This design was run with a modified .lib file in place of the original IHP SG13G2 PDK's. Gate delays, capacitances and power were changed (see the excerpt below), so these are not the results of the original IHP SG13G2. The PDK's .lef, .gds and wire RC files are unchanged.

===== src/rtl/instruction_fetch_unit_if.sv =====
// Fetch-unit bus bundle: instruction-memory read port, redirect input and
// decode-side valid/ready output. master = fetch unit, slave = environment.
interface instruction_fetch_unit_if;
   logic        imem_req;
   logic [31:0] imem_addr;
   logic        imem_ack;
   logic [31:0] imem_data;
   logic        redirect_valid;
   logic [31:0] redirect_pc;
   logic        dec_valid;
   logic        dec_ready;
   logic [31:0] dec_instr;
   logic [31:0] dec_pc;
   logic        fetch_err;

   modport master (
      output imem_req, imem_addr, dec_valid, dec_instr, dec_pc, fetch_err,
      input  imem_ack, imem_data, redirect_valid, redirect_pc, dec_ready
   );

   modport slave (
      input  imem_req, imem_addr, dec_valid, dec_instr, dec_pc, fetch_err,
      output imem_ack, imem_data, redirect_valid, redirect_pc, dec_ready
   );
endinterface


===== src/rtl/instruction_fetch_unit.sv =====
// instruction_fetch_unit: owns the PC, issues one outstanding word fetch at a
// time and buffers returned words in a 2-entry FIFO towards decode. Redirects
// flush the FIFO; a request already in flight is drained and its data dropped.
// Optional feature macro: IFETCH_ALIGN_CHECK_EN (misaligned redirect sets a
// sticky fetch_err and halts fetching until reset).
module instruction_fetch_unit #(
   parameter logic [31:0] RESET_PC = 32'h0000_0000,
   parameter logic [31:0] PC_STEP  = 32'd4
) (
   input logic                      clock,
   input logic                      reset,
   instruction_fetch_unit_if.master bus
);

`ifdef IFETCH_ALIGN_CHECK_EN
   typedef enum logic [1:0] {IDLE, REQ, DRAIN, HALT} state_t;
`else
   typedef enum logic [1:0] {IDLE, REQ, DRAIN} state_t;
`endif

   state_t      state_q, state_d;
   logic [31:0] pc_q, pc_d;
   logic [31:0] stale_q, stale_d;

   logic [31:0] fifo_instr [2];
   logic [31:0] fifo_pc    [2];
   logic        rd_q, wr_q;
   logic [1:0]  occ_q;
   logic [1:0]  occ_after;

   logic        push, pop, slot_free;
   logic [31:0] redir_target;
   logic        halt_pending;

`ifdef IFETCH_ALIGN_CHECK_EN
   logic        err_q;
   logic        redir_bad;

   assign redir_target = bus.redirect_pc;
   assign redir_bad    = bus.redirect_valid && (bus.redirect_pc[1:0] != 2'b00);
   assign halt_pending = err_q || redir_bad;
   assign bus.fetch_err = err_q;
`else
   logic        unused_align_bits;

   // Low target bits are dropped so every redirect lands on a word boundary.
   assign redir_target      = {bus.redirect_pc[31:2], 2'b00};
   assign unused_align_bits = ^bus.redirect_pc[1:0];
   assign halt_pending      = 1'b0;
   assign bus.fetch_err     = 1'b0;
`endif

   // FIFO bookkeeping; a push only happens for a live (non-redirected) ack.
   assign pop       = bus.dec_valid && bus.dec_ready;
   assign push      = (state_q == REQ) && bus.imem_ack && !bus.redirect_valid;
   assign occ_after = occ_q + {1'b0, push} - {1'b0, pop};
   assign slot_free = (occ_after < 2'd2);

   // Outputs: DRAIN keeps presenting the abandoned address until its ack.
   assign bus.imem_req  = (state_q == REQ) || (state_q == DRAIN);
   assign bus.imem_addr = (state_q == DRAIN) ? stale_q : pc_q;
   assign bus.dec_valid = (occ_q != 2'd0);
   assign bus.dec_instr = fifo_instr[rd_q];
   assign bus.dec_pc    = fifo_pc[rd_q];

   // State, PC and stale-address registers.
   always_ff @(posedge clock or posedge reset) begin
      if (reset) begin
         state_q <= IDLE;
         pc_q    <= RESET_PC;
         stale_q <= '0;
      end else begin
         state_q <= state_d;
         pc_q    <= pc_d;
         stale_q <= stale_d;
      end
   end

   // Next-state and PC selection; redirect overrides the normal fetch flow.
   always_comb begin
      state_d = state_q;
      pc_d    = pc_q;
      stale_d = stale_q;

      case (state_q)
         IDLE: begin
            if (slot_free && !halt_pending) state_d = REQ;
         end
         REQ: begin
            if (bus.imem_ack) begin
               pc_d    = pc_q + PC_STEP;
               state_d = slot_free ? REQ : IDLE;
            end
         end
         DRAIN: begin
            if (bus.imem_ack) state_d = IDLE;
         end
         default: state_d = state_q;
      endcase

      if (bus.redirect_valid) begin
         pc_d = redir_target;
         if (state_q == REQ) begin
            if (bus.imem_ack) begin
               state_d = IDLE;
            end else begin
               state_d = DRAIN;
               stale_d = pc_q;
            end
         end else if (state_q == IDLE) begin
            state_d = IDLE;
         end
      end

`ifdef IFETCH_ALIGN_CHECK_EN
      // Any path that would go back to IDLE parks in HALT once an error is seen.
      if (halt_pending && (state_d == IDLE)) state_d = HALT;
`endif
   end

   // 2-entry FIFO storage and pointers; a redirect empties it.
   always_ff @(posedge clock or posedge reset) begin
      if (reset) begin
         for (int unsigned i = 0; i < 2; i++) begin
            fifo_instr[i] <= '0;
            fifo_pc[i]    <= '0;
         end
         rd_q  <= 1'b0;
         wr_q  <= 1'b0;
         occ_q <= '0;
      end else if (bus.redirect_valid) begin
         rd_q  <= 1'b0;
         wr_q  <= 1'b0;
         occ_q <= '0;
      end else begin
         if (push) begin
            fifo_instr[wr_q] <= bus.imem_data;
            fifo_pc[wr_q]    <= pc_q;
            wr_q             <= ~wr_q;
         end
         if (pop) rd_q <= ~rd_q;
         occ_q <= occ_after;
      end
   end

`ifdef IFETCH_ALIGN_CHECK_EN
   // Sticky misaligned-redirect flag.
   always_ff @(posedge clock or posedge reset) begin
      if (reset) begin
         err_q <= 1'b0;
      end else if (redir_bad) begin
         err_q <= 1'b1;
      end
   end
`endif

endmodule


===== src/flat_wrapper.sv =====
// flat-port wrapper written by rule: the top's interface ports become plain ports
module instruction_fetch_unit_flat 
#(
   parameter logic [31:0] RESET_PC = 32'h0000_0000,
   parameter logic [31:0] PC_STEP  = 32'd4
)
  (clock, reset, bus_imem_req, bus_imem_addr, bus_dec_valid, bus_dec_instr, bus_dec_pc, bus_fetch_err, bus_imem_ack, bus_imem_data, bus_redirect_valid, bus_redirect_pc, bus_dec_ready);
  instruction_fetch_unit_if bus_i ();
  input logic clock;
  input logic reset;
  output wire logic [$bits(bus_i.imem_req)-1:0] bus_imem_req;
  output wire logic [$bits(bus_i.imem_addr)-1:0] bus_imem_addr;
  output wire logic [$bits(bus_i.dec_valid)-1:0] bus_dec_valid;
  output wire logic [$bits(bus_i.dec_instr)-1:0] bus_dec_instr;
  output wire logic [$bits(bus_i.dec_pc)-1:0] bus_dec_pc;
  output wire logic [$bits(bus_i.fetch_err)-1:0] bus_fetch_err;
  input wire logic [$bits(bus_i.imem_ack)-1:0] bus_imem_ack;
  input wire logic [$bits(bus_i.imem_data)-1:0] bus_imem_data;
  input wire logic [$bits(bus_i.redirect_valid)-1:0] bus_redirect_valid;
  input wire logic [$bits(bus_i.redirect_pc)-1:0] bus_redirect_pc;
  input wire logic [$bits(bus_i.dec_ready)-1:0] bus_dec_ready;
  assign bus_imem_req = bus_i.imem_req;
  assign bus_imem_addr = bus_i.imem_addr;
  assign bus_dec_valid = bus_i.dec_valid;
  assign bus_dec_instr = bus_i.dec_instr;
  assign bus_dec_pc = bus_i.dec_pc;
  assign bus_fetch_err = bus_i.fetch_err;
  assign bus_i.imem_ack = bus_imem_ack;
  assign bus_i.imem_data = bus_imem_data;
  assign bus_i.redirect_valid = bus_redirect_valid;
  assign bus_i.redirect_pc = bus_redirect_pc;
  assign bus_i.dec_ready = bus_dec_ready;
  instruction_fetch_unit #(.RESET_PC(RESET_PC), .PC_STEP(PC_STEP)) u_core (.clock(clock), .reset(reset), .bus(bus_i));
endmodule

===== config.mk =====
export PLATFORM = ihp-sg13g2
export DESIGN_NAME = instruction_fetch_unit_flat
export DESIGN_NICKNAME = d
export VERILOG_FILES = /design/src/rtl/instruction_fetch_unit_if.sv /design/src/rtl/instruction_fetch_unit.sv /design/src/flat_wrapper.sv
export SDC_FILE = /design/constraint.sdc
export NUM_CORES = 1
export LEC_CHECK = 0
export ABC_AREA = 1
export BUFFER_PORTS_ARGS = -buffer_cell sg13g2_buf_4
export CAP_MARGIN = 30
export CORE_ASPECT_RATIO = 1.25
export CORE_UTILIZATION = 56
export DETAILED_ROUTE_END_ITERATION = 10
export GPL_TIMING_DRIVEN = 0
export LIB_FILES = /design/modified/sg13g2_stdcell_typ_1p20V_25C.lib
export PLACE_DENSITY_LB_ADDON = 0.2
export SETUP_SLACK_MARGIN = 0.4
export SKIP_CTS_REPAIR_TIMING = 1
export SLEW_MARGIN = 30
export SYNTH_ARGS = -nofsm -noshare
export SYNTH_HDL_FRONTEND = slang
export SYNTH_SLANG_ARGS = --single-unit

===== constraint.sdc =====
create_clock -name clock -period 3.6 [get_ports clock]
set_input_delay 0.72 -clock clock [delete_from_list [all_inputs] [get_ports clock]]
set_output_delay 0.72 -clock clock [all_outputs]
set_load 0.05 [all_outputs]

===== ihp-sg13g2_excerpts/config.mk =====
# From ihp-sg13g2/config.mk (excerpt)
# A value set with ?= is a default, which the design's own settings replace.
export DONT_USE_CELLS += \
sg13g2_lgcp_1 \
sg13g2_sighold \
sg13g2_slgcp_1 \
sg13g2_dfrbp_2
export CORE_MARGIN ?= 17.5
export PLACE_DENSITY ?= 0.65
export MIN_ROUTING_LAYER    ?= Metal2
export MAX_ROUTING_LAYER    ?= Metal5

===== ihp-sg13g2_excerpts/tech.lef =====
# From ihp-sg13g2/lef/sg13g2_tech.lef (excerpt)
LAYER Metal1
  TYPE ROUTING ;
  DIRECTION HORIZONTAL ;
  PITCH 0.42 ;
  WIDTH 0.16 ;
END Metal1
LAYER Metal2
  TYPE ROUTING ;
  DIRECTION VERTICAL ;
  PITCH 0.48 ;
  WIDTH 0.20 ;
END Metal2
LAYER Metal3
  TYPE ROUTING ;
  DIRECTION HORIZONTAL ;
  PITCH 0.42 ;
  WIDTH 0.20 ;
END Metal3
LAYER Metal4
  TYPE ROUTING ;
  DIRECTION VERTICAL ;
  PITCH 0.48 ;
  WIDTH 0.20 ;
END Metal4
LAYER Metal5
  TYPE ROUTING ;
  DIRECTION HORIZONTAL ;
  PITCH 0.42 ;
  WIDTH 0.20 ;
END Metal5
# From ihp-sg13g2/lef/sg13g2_stdcell.lef (excerpt)
SITE CoreSite
  CLASS CORE ;
  SIZE 0.48 BY 3.78 ;
END CoreSite

===== ihp-sg13g2_excerpts/setRC.tcl =====
# From ihp-sg13g2/setRC.tcl (excerpt)
# Resistance in kohm and capacitance in pF, per um of wire. Final timing uses extracted values instead.
set_layer_rc -layer Metal2 -resistance 2.53519E-03 -capacitance 1.69121E-04
set_layer_rc -layer Metal3 -resistance 1.54329E-03 -capacitance 1.82832E-04
set_layer_rc -layer Metal4 -resistance 6.31424E-04 -capacitance 1.66454E-04
set_layer_rc -layer Metal5 -resistance 6.84051E-04 -capacitance 8.57431E-05
set_wire_rc -signal -resistance 2.07259E-03 -capacitance 1.73072E-04
set_wire_rc -clock -resistance 2.48603E-03 -capacitance 1.44812E-04

===== ihp-sg13g2_excerpts/modified/cells.lib =====
/* modified .lib (not the original values) */
/* An excerpt, not the whole library; the values are the modified ones that the flow read. Cells:
   for some kinds of gate, the type with the most instances after synthesis of the first run. Some
   cells of the worst setup path after synthesis of the first run are included. Some of that path's
   arcs have their delay table, with only the index points near the path's slews and loads. Further
   tables are examples, with their first few index points only. Other cells, attributes and tables
   are omitted. */
/* /design/modified/sg13g2_stdcell_typ_1p20V_25C.lib (modified) */
library (sg13g2_stdcell_typ_1p20V_25C) {
  delay_model : table_lookup;
  capacitive_load_unit (1,pf);
  leakage_power_unit : "1pW";
  time_unit : "1ns";
  voltage_unit : "1V";
  input_threshold_pct_fall : 50;
  input_threshold_pct_rise : 50;
  nom_voltage : 1.2;
  output_threshold_pct_fall : 50;
  output_threshold_pct_rise : 50;
  slew_lower_threshold_pct_fall : 20;
  slew_lower_threshold_pct_rise : 20;
  slew_upper_threshold_pct_fall : 80;
  slew_upper_threshold_pct_rise : 80;
  power_lut_template (POWER_7x7ds1) {
    variable_1 : input_transition_time;
    variable_2 : total_output_net_capacitance;
  }
  lu_table_template (TIMING_DELAY_7x7ds1) {
    variable_1 : input_net_transition;
    variable_2 : total_output_net_capacitance;
  }
  power_lut_template (passive_POWER_7x1ds1) {
    variable_1 : input_transition_time;
  }
  cell (sg13g2_a21oi_1) {
    area : 9.072;
    cell_leakage_power : 88.1473;
    pin (Y) {
      direction : "output";
      function : "!((A1*A2)+B1)";
      max_capacitance : 0.3;
      timing () {
        related_pin : "A1";
        timing_sense : negative_unate;
        timing_type : combinational;
        cell_rise (TIMING_DELAY_7x7ds1) {
          index_1 ("0.0186, 0.0966");
          index_2 ("0.001, 0.0234, 0.039");
          values ( \
            "0.0394046, 0.150111, 0.225738", \
            "0.0610242, 0.177376, 0.25336" \
          );
        }
      }
      internal_power () {
        related_pin : "B1";
        rise_power (POWER_7x7ds1) {
          index_1 ("0.0186, 0.0966, 0.174");
          index_2 ("0.001, 0.0234");
          values ( \
            "0.00244731, 0.00293559", \
            "0.00238244, 0.00266401", \
            "0.00255049, 0.00258047" \
          );
        }
      }
    }
    pin (A1) {
      direction : "input";
      capacitance : 0.0029235;
    }
    pin (A2) {
      direction : "input";
      capacitance : 0.00295801;
    }
    pin (B1) {
      direction : "input";
      capacitance : 0.00279194;
    }
  }
  cell (sg13g2_and2_1) {
    area : 9.072;
    cell_leakage_power : 77.0616;
    pin (X) {
      direction : "output";
      function : "(A*B)";
      max_capacitance : 0.3;
      timing () {
        related_pin : "A";
        timing_sense : positive_unate;
        timing_type : combinational;
        cell_rise (TIMING_DELAY_7x7ds1) {
          index_1 ("0.0186, 0.0966, 0.174");
          index_2 ("0.001, 0.0234");
          values ( \
            "0.0543639, 0.110767", \
            "0.0807595, 0.137961", \
            "0.098081, 0.15596" \
          );
        }
      }
    }
    pin (A) {
      direction : "input";
      capacitance : 0.00330533;
    }
    pin (B) {
      direction : "input";
      capacitance : 0.00329696;
    }
  }
  cell (sg13g2_buf_1) {
    area : 7.2576;
    cell_leakage_power : 97.079;
    pin (X) {
      direction : "output";
      function : "A";
      max_capacitance : 0.3;
      timing () {
        related_pin : "A";
        timing_sense : positive_unate;
        timing_type : combinational;
        cell_fall (TIMING_DELAY_7x7ds1) {
          index_1 ("0.0186, 0.0966, 0.174");
          index_2 ("0.001, 0.0234, 0.039");
          values ( \
            "0.0442666, 0.0906284, 0.11993", \
            "0.0718043, 0.119394, 0.148751", \
            "0.0885536, 0.13731, 0.166758" \
          );
        }
      }
    }
    pin (A) {
      direction : "input";
      capacitance : 0.00203705;
    }
  }
  cell (sg13g2_dfrbpq_1) {
    area : 48.9888;
    cell_leakage_power : 393.097;
    pin (Q) {
      direction : "output";
      function : "IQ";
      max_capacitance : 0.3;
      timing () {
        related_pin : "CLK";
        timing_sense : non_unate;
        timing_type : rising_edge;
        cell_fall (TIMING_DELAY_7x7ds1) {
          index_1 ("0.0186, 0.0966");
          index_2 ("0.001, 0.0234");
          values ( \
            "0.0910282, 0.12338", \
            "0.113217, 0.145643" \
          );
        }
      }
    }
    pin (CLK) {
      direction : "input";
      capacitance : 0.00301895;
      internal_power () {
        rise_power (passive_POWER_7x1ds1) {
          index_1 ("0.0186, 0.0966, 0.174");
          values ( \
            "0.00883744, 0.0085284, 0.00854952" \
          );
        }
      }
    }
    pin (D) {
      direction : "input";
      capacitance : 0.00154739;
    }
    pin (RESET_B) {
      direction : "input";
      capacitance : 0.00554446;
    }
    ff (IQ,IQN) {
      clear : "RESET_B'";
      clocked_on : "CLK";
      next_state : "D";
    }
  }
  cell (sg13g2_inv_1) {
    area : 5.4432;
    cell_leakage_power : 36.5419;
    pin (Y) {
      direction : "output";
      function : "!(A)";
      max_capacitance : 0.3;
      timing () {
        related_pin : "A";
        timing_sense : negative_unate;
        timing_type : combinational;
        cell_rise (TIMING_DELAY_7x7ds1) {
          index_1 ("0.0186, 0.0966");
          index_2 ("0.001, 0.0234, 0.039");
          values ( \
            "0.0127501, 0.0526361, 0.0794449", \
            "0.0246967, 0.078975, 0.106852" \
          );
        }
      }
    }
    pin (A) {
      direction : "input";
      capacitance : 0.00252336;
    }
  }
  cell (sg13g2_mux2_1) {
    area : 18.144;
    cell_leakage_power : 155.194;
    pin (X) {
      direction : "output";
      function : "(!S*A0)+(S*A1)";
      max_capacitance : 0.3;
      timing () {
        related_pin : "A0";
        timing_sense : positive_unate;
        timing_type : combinational;
        cell_rise (TIMING_DELAY_7x7ds1) {
          index_1 ("0.0186, 0.0966");
          index_2 ("0.001, 0.0234");
          values ( \
            "0.0513233, 0.0972002", \
            "0.0743939, 0.120487" \
          );
        }
      }
    }
    pin (A0) {
      direction : "input";
      capacitance : 0.0035591;
    }
    pin (A1) {
      direction : "input";
      capacitance : 0.0036923;
    }
    pin (S) {
      direction : "input";
      capacitance : 0.0064644;
    }
  }
  cell (sg13g2_nand2_1) {
    area : 7.2576;
    cell_leakage_power : 49.5598;
    pin (Y) {
      direction : "output";
      function : "!(A*B)";
      max_capacitance : 0.3;
      timing () {
        related_pin : "A";
        timing_sense : negative_unate;
        timing_type : combinational;
        cell_rise (TIMING_DELAY_7x7ds1) {
          index_1 ("0.0186, 0.0966");
          index_2 ("0.001, 0.0234");
          values ( \
            "0.0149939, 0.0573278", \
            "0.0288457, 0.0854786" \
          );
        }
      }
    }
    pin (A) {
      direction : "input";
      capacitance : 0.00392486;
    }
    pin (B) {
      direction : "input";
      capacitance : 0.00405024;
    }
  }
  cell (sg13g2_nor2_1) {
    area : 7.2576;
    cell_leakage_power : 37.3156;
    pin (Y) {
      direction : "output";
      function : "!(A+B)";
      max_capacitance : 0.3;
      timing () {
        related_pin : "B";
        timing_sense : negative_unate;
        timing_type : combinational;
        cell_fall (TIMING_DELAY_7x7ds1) {
          index_1 ("0.0186, 0.0966, 0.174");
          index_2 ("0.001, 0.0234, 0.039");
          values ( \
            "0.0120663, 0.0405573, 0.0595161", \
            "0.0237581, 0.0658796, 0.0864551", \
            "0.029999, 0.0847863, 0.109003" \
          );
        }
      }
      internal_power () {
        related_pin : "B";
        rise_power (POWER_7x7ds1) {
          index_1 ("0.0186, 0.0966, 0.174");
          index_2 ("0.001, 0.0234");
          values ( \
            "0.00143851, 0.00170757", \
            "0.00138479, 0.00154445", \
            "0.00148402, 0.00153021" \
          );
        }
      }
    }
    pin (A) {
      direction : "input";
      capacitance : 0.00291905;
    }
    pin (B) {
      direction : "input";
      capacitance : 0.0028023;
    }
  }
  cell (sg13g2_o21ai_1) {
    area : 9.072;
    cell_leakage_power : 70.9184;
    pin (Y) {
      direction : "output";
      function : "!((A1+A2)*B1)";
      max_capacitance : 0.3;
      timing () {
        related_pin : "A2";
        timing_sense : negative_unate;
        timing_type : combinational;
        cell_rise (TIMING_DELAY_7x7ds1) {
          index_1 ("0.0186, 0.0966");
          index_2 ("0.039, 0.0648, 0.108");
          values ( \
            "0.275176, 0.425942, 0.677666", \
            "0.305759, 0.456625, 0.708929" \
          );
        }
      }
    }
    pin (A1) {
      direction : "input";
      capacitance : 0.00333783;
    }
    pin (A2) {
      direction : "input";
      capacitance : 0.00330719;
    }
    pin (B1) {
      direction : "input";
      capacitance : 0.00317753;
    }
  }
  cell (sg13g2_tielo) {
    area : 7.2576;
    cell_leakage_power : 38.7582;
    pin (L_LO) {
      direction : "output";
      function : "0";
    }
  }
  cell (sg13g2_xnor2_1) {
    area : 14.5152;
    cell_leakage_power : 163.604;
    pin (Y) {
      direction : "output";
      function : "!(A^B)";
      max_capacitance : 0.3;
      timing () {
        related_pin : "A";
        timing_sense : non_unate;
        timing_type : combinational;
        cell_rise (TIMING_DELAY_7x7ds1) {
          index_1 ("0.0186, 0.0966, 0.174");
          index_2 ("0.001, 0.0234");
          values ( \
            "0.0407971, 0.139811", \
            "0.0614534, 0.163937", \
            "0.0742854, 0.184775" \
          );
        }
      }
    }
    pin (A) {
      direction : "input";
      capacitance : 0.00663371;
    }
    pin (B) {
      direction : "input";
      capacitance : 0.00600421;
    }
  }
}

Results with the modified .lib:
Use of the excerpt's cells after synthesis of the first run
{ "synth_cells_by_type": {"columns": ["lib_cell", "n", "total_area_um2"], "rows": [
  ["nor2_1", 224, 1625.7],
  ["dfrbpq_1", 190, 9307.9],
  ["a21oi_1", 190, 1723.7],
  ["inv_1", 132, 718.5],
  ["mux2_1", 63, 1143.1],
  ["buf_1", 60, 435.5],
  ["xnor2_1", 7, 101.6],
  ["nand2_1", 7, 50.8],
  ["o21ai_1", 5, 45.4],
  ["and2_1", 1, 9.1],
  ["tielo", 1, 7.3],
  ["types not in the excerpt (16)", 118, 1480.2],
  ["all cells", 998, 16648.6]
]} }

Cell delays on the worst setup path before layout of the first run
No wires, ideal clock.
{ "synth_path_start": {"kind": "flip-flop to output port", "launch_clock_arrival_ns": 0.0000} }
{ "synth_path_arcs": {"columns": ["lib_cell", "pins", "edges", "in_slew_ns", "fanout", "output_load_pF", "cell_delay_ns"], "rows": [
  ["dfrbpq_1", "CLK->Q", "rise->fall", 0.0000, 4, 0.0113, 0.1006],
  ["inv_1", "A->Y", "fall->rise", 0.0260, 3, 0.0087, 0.0281],
  ["nor2_1", "B->Y", "rise->fall", 0.0276, 1, 0.0020, 0.0148],
  ["buf_1", "A->X", "fall->fall", 0.0106, 7, 0.0159, 0.0722],
  ["buf_1", "A->X", "fall->fall", 0.0486, 10, 0.0277, 0.1098],
  ["o21ai_1", "A2->Y", "fall->rise", 0.0780, 1, 0.0500, 0.3628]
]} }
{ "synth_capture": {"t_arrival_ns": 0.6883, "required_time_ns": 2.8800, "slack_ns": 2.1917} }

Results with the modified .lib:
==> results of run 1 <==
worst max-delay path, delay by kind of cell (launching register included):
kind                   cells  cell delay, ns
buffers and inverters      5            0.81
flip-flops                 1            0.10
multiplexers               1            0.16
final timing paths:
path                                    from              endpoint  slack [ns]
hold / removal             u_core.stale_q[3]     u_core.stale_q[3]        0.17
hold reg to reg            u_core.stale_q[3]     u_core.stale_q[3]        0.17
max in group asynchronous              reset  u_core.fifo_instr[2]        2.09
setup reg to reg              u_core.pc_q[3]       u_core.pc_q[31]        2.04
setup / recovery                 u_core.rd_q         bus_dec_pc[8]        1.53
min in group asynchronous              reset           u_core.wr_q        0.85
sequential cells by signal (all words and copies together) (netlist names):
signal / cells
u_core.state_q: 2
u_core.pc_q: 30
u_core.occ_q: 2
u_core.wr_q: 1
u_core.fifo_instr: 64
u_core.stale_q: 30
u_core.rd_q: 1
u_core.fifo_pc: 60
per-stage QoR:
step	setup WS (ns)	setup TNS [ns]
finish	1.53	0
global route	1.41	0
CTS	1.48	0
detailed placement	1.59	0
global placement	-0.0769	-4.67
floorplan	0.721	0
power breakdown:
| group | internal [mW] | switching, mW |
|---|---|---|
| clock | 1.38 | 0.653 |
| sequential | 3.27 | 0.280 |
| combinational | 1.22 | 2.03 |
cells by family (layout without fill, tap and decap cells):
family | Yosys count | after routing
AOI/OAI and AO/OA | 223 | 223
xor gates and xnor gates | 7 | 7
buffers and inverters | 222 | 519
DFF | 190 | 190
muxes | 63 | 63
other | 1 | 5
and+or+nand+nor | 292 | 292
cell usage in the layout (no fill, tap or decap), drive strengths merged:
master and n:
buf 382, nor3 31, tielo 5, xnor2 7
nor2b 10, dfrbpq 190, nor2 227, nand2 12
nand2b 1, a22oi 8, a21oi 190, inv 137
mux2 63, o21ai 5, nand3 3, a221oi 20
and2 1, nor4 7
cell type report:
| type | count | area (sq um) | area share [%] |
|---|---|---|---|
| timing repair buffer | 246 | 2940 | 13.9 |
| buffer | 85 | 836 | 3.95 |
| tie | 5 | 36.3 | 0.172 |
| clock buffer | 51 | 1530 | 7.25 |
| sequential | 190 | 9310 | 44.0 |
| inverter | 137 | 755 | 3.57 |
| multi-input combinational | 585 | 5740 | 27.2 |
routing by layer:
metal | vias up | routed length [microns] | track usage [%]
Metal2 | 3672 | 19900 | 31.2
Metal3 | 222 | 16000 | 17.2
Metal1 | 3995 | - | -
Metal5 | - | 0 | 0
Metal4 | 0 | 1540 | 0.480
==> flow_summary.ini, run 1 <==
[outcome]
status = finished, violations left
violations = max-fanout violations

[yosys]
synthMuxAreaShare_pct = 6.87
synth-simple-area-share_pct = 14.1
ys_ff_latch = 190
synthCells = 998
synthXorXnorAreaFrac_pct = 0.610
syn_area_per_cell_sq_um = 16.7
yosys_warnings = 1
yosysTopAreaCell = dfrbpq_1
ys.flop_type = dfrbpq_1
ys_seq_area_share_pct = 55.9
synth-compound-area-share_pct = 12.9
yosysMostFrequentCell = nor2_1
synthDistinctLibCells = 27
synth_comb_area_leader = simple AND/OR/NAND/NOR gates
netlist_area_sq_mm = 0.0166
synth_top_area_share_pct = 55.9
synthTopCellsByArea = dfrbpq_1 56%, a21oi_1 10%, nor2_1 9.8%, mux2_1 6.9%, inv_1 4.3%
synth_common_cells = 224 x nor2_1, 190 x a21oi_1, 190 x dfrbpq_1

[finish]
drive_gt1_share_pct = 19.9
nets = 1368
syn_to_final_growth_pct = 27.0
final_core_util_pct = 72.9
design_area_sq_mm = 0.0212
n_fill_cell = 1303
diodes = 0
fin_cells = 1299

[sta]
final_hold_viol_count = 0
slew_viol_final = 0
fin_skew_ns = 0.00520
slew_headroom_pct = 89.5
tightest_slew_ns = 0.264
rsz0062_at_grt = false
drv_fanout = 1
holdWs_ns = 0.175
setup_viol = 0
fin_crit_ns = 2.07
timing.final.crit_share_pct = 57.5
max_freq_mhz = 483

[grt]
grt_pass1_vias = 8102
grt_pass1_wl_microns = 58000
overflow = 0
grt_max_degree = 17
track_usage_pct = 11.8
grt_antenna_before_repair = 0

[clocking]
cts_buffers = 49
clock-sinks = 190
clock_path_buffers = 3
cts.reportedPaths.clkPinSlew_ns = 0.02
clk_latency_ns = 0.29
cts-root-buf = buf_8
cts_tree = done
htreeDepth = 5

[floorplanning]
std_cell_rows = 50
io_pins = 168
num_tap_cells = 0
start_util_pct = 57.3
die_area_sq_mm = 0.0431
chipHeight_microns = 228
coreArea_sq_mm = 0.0290
dieWidth_microns = 189

[worst_setup_path]
reg2reg_depth = 18
cpMaxStageDelayCell = buf_1
crit_type = register to output port
worstPathArrival_ns = 1.35
endpoint_kind = output port
path_max_fanout = 8
path_common_cell = buf_1
crit_required_ns = 2.88
cp-start-kind = register
path_cells = buf_1 > buf_1 > buf_1 > buf_1 > mux2_1 > buf_4
worst_path_largest_cell_delay_ns = 0.25

[power_and_ir_drop]
ir_drop_uv = 16700
p_per_area_mw_per_mm2 = 417
power.total_mw = 8.83
leakage_nw = 471

[routing]
drtAntennaViolNets = 0
drt_iter0_markers = 461
vias = 7889
drc = 0
drtPass1Iterations = 4
routed_wl_microns = 37500
viasPerCell = 6.07
post_drt_wl_per_cell_microns = 28.9

[run]
drv_cap = 0

[min_path]
min_path_type = register to register
min_path_cells = 2

[placed_design]
routabilityCongestion = 0.524
placed_area_sq_mm = 0.0196
dp.cells = 1248
dpl.hpwl_microns = 29000
port_buffers = 159
Power figures use the tool's default switching activity.
==> run 2: changes to the inputs <==
- clock period: 3.6 -> 2.1 ns (I/O delays scaled with it)
Results with the modified .lib:
==> run 2 against run 1 <==
The run still ends with max-fanout violations unresolved; final area is 0.32% higher; sequential share of layout area is 0.14 points lower; hold slack hardly changed; power is 71% higher; critical path depth stayed put; critical endpoint is now bus_dec_instr[14]; largest cell class unchanged; largest power group unchanged; highest routed layer is now Metal5.
==> flow_summary.ini, run 2 (synthesis results as in run 1) <==
[sta]
timing.final.crit_share_pct = 76.7
tightest_slew_ns = 0.278
max_freq_mhz = 621
fin_crit_ns = 1.61
drv_fanout = 1
setup_viol = 0
fin_skew_ns = 0.00674
slew_viol_final = 0
setup_tns_ns = 0
slew_headroom_pct = 88.9
final_hold_viol_count = 0
rsz0062_at_grt = false

[floorplanning]
num_tap_cells = 0
dieWidth_microns = 189
die_area_sq_mm = 0.0431
chipHeight_microns = 228
std_cell_rows = 50
io_pins = 168
start_util_pct = 57.3
coreArea_sq_mm = 0.0290

[placed_design]
dpl.hpwl_microns = 28900
routabilityCongestion = 0.527
port_buffers = 159
dp.cells = 1249

[routing]
drtPass1Iterations = 5
routed_wl_microns = 37100
drc = 0
post_drt_wl_per_cell_microns = 28.4
wl_metal3_microns = 16200
drtAntennaViolNets = 0
wl_metal2_microns = 19700
drt_iter0_markers = 492
wl_metal4_microns = 1300
vias = 7880
viasPerCell = 6.04

[clocking]
cts-root-buf = buf_8
htreeDepth = 5
cts_tree = done
clk_latency_ns = 0.30
cts_buffers = 49
cts.reportedPaths.clkPinSlew_ns = 0.02
clock-sinks = 190
clock_path_buffers = 3

[power_and_ir_drop]
leakage_nw = 467
p_per_area_mw_per_mm2 = 713
power.total_mw = 15.1
ir_drop_uv = 9110

[worst_setup_path]
endpoint_kind = output port
cpMaxStageDelayCell = buf_2
path_max_fanout = 8
crit_type = register to output port
path_buf_inv = 5
reg2reg_setup_slack_ns = 0.59
cp-startpoint = u_core.rd_q
crit_required_ns = 1.68
r2r_start = u_core.pc_q[3]
reg2reg_depth = 19
crit_family = buffers and inverters
cp-start-kind = register
worst_path_largest_cell_delay_ns = 0.18
worstPathArrival_ns = 1.19
worst_r2r_endpoint = u_core.pc_q[30]
path_cells = buf_1 > buf_2 > buf_1 > buf_2 > mux2_1 > buf_4

[grt]
gr-usage-metal2_pct = 30.3
use_metal3_pct = 17.9
grt_max_degree = 17
grt_busiest_layer = Metal2
overflow = 0
grt_pass1_vias = 8157
grt_use_metal4_pct = 0.104
track_usage_pct = 11.7
grt_antenna_before_repair = 0
grt_pass1_wl_microns = 57700

[run]
drv_cap = 0

[min_path]
holdPathEnd = u_core.stale_q[29]
min_path_cells = 2
min_path_type = register to register
hold_start = u_core.stale_q[29]

[outcome]
status = finished, violations left
violations = max-fanout violations

[finish]
top_register = u_core.fifo_instr
drive_gt1_share_pct = 20.3
final_cell_mix = 224 x nor2_1, 190 x a21oi_1, 190 x dfrbpq_1
ff_latch_area_sq_mm = 0.00931
top_regs = u_core.fifo_instr x64, u_core.fifo_pc x60
diodes = 0
nets = 1374
final_common_cell = nor2_1
fin_cells = 1305
syn_to_final_growth_pct = 27.4
final_core_util_pct = 73.1
largest_reg_flops = 64
n_fill_cell = 1325
multi_input_area_sq_mm = 0.00574
==> run 2: power by group <==
part           total, mW  internal (mW)  switching (mW)
combinational       5.58           2.11            3.47
sequential          6.08           5.60           0.479
clock               3.48           2.36            1.12
total               15.1           10.1            5.06
==> run 2: stage by stage <==
| stage | hold slack, ns | worst slack, ns | area, sq um |
|---|---|---|---|
| 6_report | 0.174 | 0.490 | 21200 |
| 3_5_place_dp | 0.171 | 0.403 | 19600 |
| 4_1_cts | 0.176 | 0.274 | 21200 |
| 3_3_place_gp | 0.169 | 0.0726 | 19000 |
| 2_1_floorplan | 0.164 | 0.524 | 16700 |
| 5_1_grt | 0.181 | 0.402 | 21200 |
==> run 2: worst register-to-register path, stage delays in order (launching register included) <==
cell and delay (ns):
dfrbpq_1 0.12, buf_16 0.06, nand2_2 0.05, nor4_2 0.13
nand3_1 0.12, nor4_2 0.10, nand3_1 0.14, nor4_2 0.11
nand2_2 0.07, nor4_2 0.10, nand2_2 0.07, nor3_2 0.08
nand2_2 0.04, nor2_2 0.05, nand2_2 0.06, nor2_2 0.04
nor2_1 0.02, nor3_1 0.05, nor2b_1 0.02, inv_1 0.02
==> run 2: cell type report <==
cell class	count	area share [%]
clock buffer	51	7.23
buffer	85	3.94
inverter	137	3.57
tie	5	0.171
sequential	190	43.9
multi-input combinational	585	27.1
timing repair buffer	252	14.2
==> run 2: per-layer routing <==
layer	vias up	share of wire, %
Metal1	4014	-
Metal2	3647	53
Metal5	-	0.019
Metal4	2	3.5
Metal3	217	44
==> run 2: how the worst max path moves through the flow <==
stage	to	slack [ns]	cells past startpoint
CTS	bus_dec_pc[8]	0.27	6
finish	bus_dec_instr[14]	0.49	6
global route	u_core.pc_q[26]	0.40	17
global placement	u_core.fifo_instr[29]	0.07	2
floorplan	u_core.fifo_instr[0]	0.52	1
detailed placement	u_core.fifo_pc[45]	0.40	11
==> run 3: changes to the inputs <==
- CORE_UTILIZATION: 56 -> 51
- clock period: 2.1 -> 1.3 ns (I/O delays scaled with it)
Results with the modified .lib:
==> run 3 against run 2 <==
The run ends with max-fanout violations, negative setup slack unresolved; die area increased by 8.1%; worst setup slack lost 0.80 ns; critical path depth grew 12; power rose by 81%; clock skew shrank 0.0010 ns; final area grew 13%; register-to-register slack lost 0.90 ns; first-iteration DRC count up 2.2%; critical path type is now register to register.
==> flow_summary.ini, run 3 (synthesis results as in run 1) <==
[outcome]
status = finished, violations left
violations = max-fanout violations, negative setup slack

[sta]
drv_fanout = 1
fin_crit_ns = 1.61
setup_tns_ns = -2.83
fin_ws_ns = -0.308
fin_skew_ns = 0.00571
rsz0062_at_grt = true
setup_viol = 14
tightest_slew_ns = 0.236
timing.final.crit_share_pct = 124
slew_viol_final = 0
slew_headroom_pct = 90.6
final_hold_viol_count = 0
max_freq_mhz = 622

[worst_setup_path]
cpMaxStageDelayCell = nand3_1
path_buf_inv = 2
worst_path_largest_cell_delay_ns = 0.15
cp-start-kind = register
path_cells = buf_8 > nand2_2 > nor4_2 > nand3_1 > nor4_2 > nand3_1 > nor4_2 > nand2_2 > nor4_2 > nand2_2 > nor3_2 > nand2_2 > nor2_2 > nand2_2 > nor4_2 > nor3_2 > nor2b_1 > inv_1
crit_type = register to register
endpoint_kind = register
path_max_fanout = 5
crit_family = simple AND/OR/NAND/NOR gates
crit_required_ns = 1.53
worstPathArrival_ns = 1.83

[floorplanning]
dieWidth_microns = 197
coreArea_sq_mm = 0.0323
num_tap_cells = 0
die_area_sq_mm = 0.0466
start_util_pct = 51.5
chipHeight_microns = 237
std_cell_rows = 53
io_pins = 168

[finish]
n_fill_cell = 1310
largest_reg_flops = 64
final_core_util_pct = 74.4
top_regs = u_core.fifo_instr x64, u_core.fifo_pc x60
final_cell_mix = 219 x nor2_1, 189 x dfrbpq_1, 172 x buf_8
nets = 1417
diodes = 0
drive_gt1_share_pct = 30.1
top_register = u_core.fifo_instr
final_common_cell = nor2_1
syn_to_final_growth_pct = 44.5
design_area_sq_mm = 0.0240

[routing]
drt_iter0_markers = 503
viasPerCell = 6.09
drtAntennaViolNets = 0
vias = 8219
drtPass1Iterations = 4
wl_metal4_microns = 1450
wl_metal3_microns = 16900
routed_wl_microns = 40600
post_drt_wl_per_cell_microns = 30.1
wl_metal2_microns = 22300
drc = 0

[grt]
grt_pass1_wl_microns = 58500
grt_max_degree = 17
grt_pass1_vias = 8243
grt_antenna_before_repair = 0
overflow = 0
track_usage_pct = 11.0

[min_path]
min_path_type = input port to register

[power_and_ir_drop]
leakage_nw = 574
p_per_area_mw_per_mm2 = 1140
power.total_mw = 27.4
ir_drop_uv = 18700

[clocking]
clock-sinks = 190
clock_path_buffers = 3
clk_latency_ns = 0.29
cts_tree = done
cts_buffers = 49
cts.reportedPaths.clkPinSlew_ns = 0.03
cts-root-buf = buf_8
htreeDepth = 5

[placed_design]
routabilityCongestion = 0.533
dpl.hpwl_microns = 29500
placed_area_sq_mm = 0.0198
port_buffers = 159

[run]
drv_cap = 0
==> run 3: final cells by class <==
type                            count  area (sq um)  share of cell area [%]
Tie cell                            5          36.3                   0.151
Sequential cell                   190          9310                    38.7
Buffer                             85          1300                    5.42
Timing Repair Buffer              295          5050                    21.0
Inverter                          137           766                    3.18
Clock buffer                       52          1540                    6.41
Multi-Input combinational cell    585          6040                    25.1
==> run 3: per-stage QoR <==
step	setup WS (ns)	hold slack [ns]	std cells
floorplan	0.0776	0.164	1002
finish	-0.308	0.0947	1349
global placement	-0.168	0.169	1161
CTS	-0.346	0.0695	1301
global route	-0.422	0.0667	1349
detailed placement	-0.230	0.171	1249
==> run 3: worst register-to-register path, stage by stage, from the launching register on <==
cell and delay [ns]:
dfrbpq_1 0.11, buf_8 0.06, nand2_2 0.04, nor4_2 0.14
nand3_1 0.15, nor4_2 0.12, nand3_1 0.13, nor4_2 0.14
nand2_2 0.07, nor4_2 0.10, nand2_2 0.08, nor3_2 0.07
nand2_2 0.04, nor2_2 0.06, nand2_2 0.08, nor4_2 0.09
nor3_2 0.02, nor2b_1 0.03, inv_1 0.02
==> run 3: path summary, 6_finish.rpt <==
| check | cells after the start | startpoint | endpoint | slack, ns |
|---|---|---|---|---|
| min | 3 | bus_imem_data[9] | u_core.fifo_instr[9] | 0.09 |
| min in group asynchronous | 4 | reset | u_core.stale_q[30] | 0.38 |
| max in group asynchronous | 7 | reset | u_core.fifo_instr[32] | 0.49 |
| max | 18 | u_core.pc_q[2] | u_core.pc_q[31] | -0.31 |
| max reg2reg | 18 | u_core.pc_q[2] | u_core.pc_q[31] | -0.31 |
| min reg2reg | 2 | u_core.fifo_instr[43] | u_core.fifo_instr[43] | 0.17 |
==> run 3: metal layers <==
layer | global-route usage (%) | vias up | share of wire, %
Metal1 | - | 4101 | -
Metal2 | 28.8 | 3900 | 55
Metal3 | 16.7 | 218 | 42
Metal4 | 0.0484 | 0 | 3.6
Metal5 | 0 | - | 0
==> run 3: report_power, final <==
group	internal, mW	switching (mW)	total (mW)
Clock	3.82	1.81	5.63
Combinational	5.77	6.20	12.0
Sequential	9.05	0.785	9.83
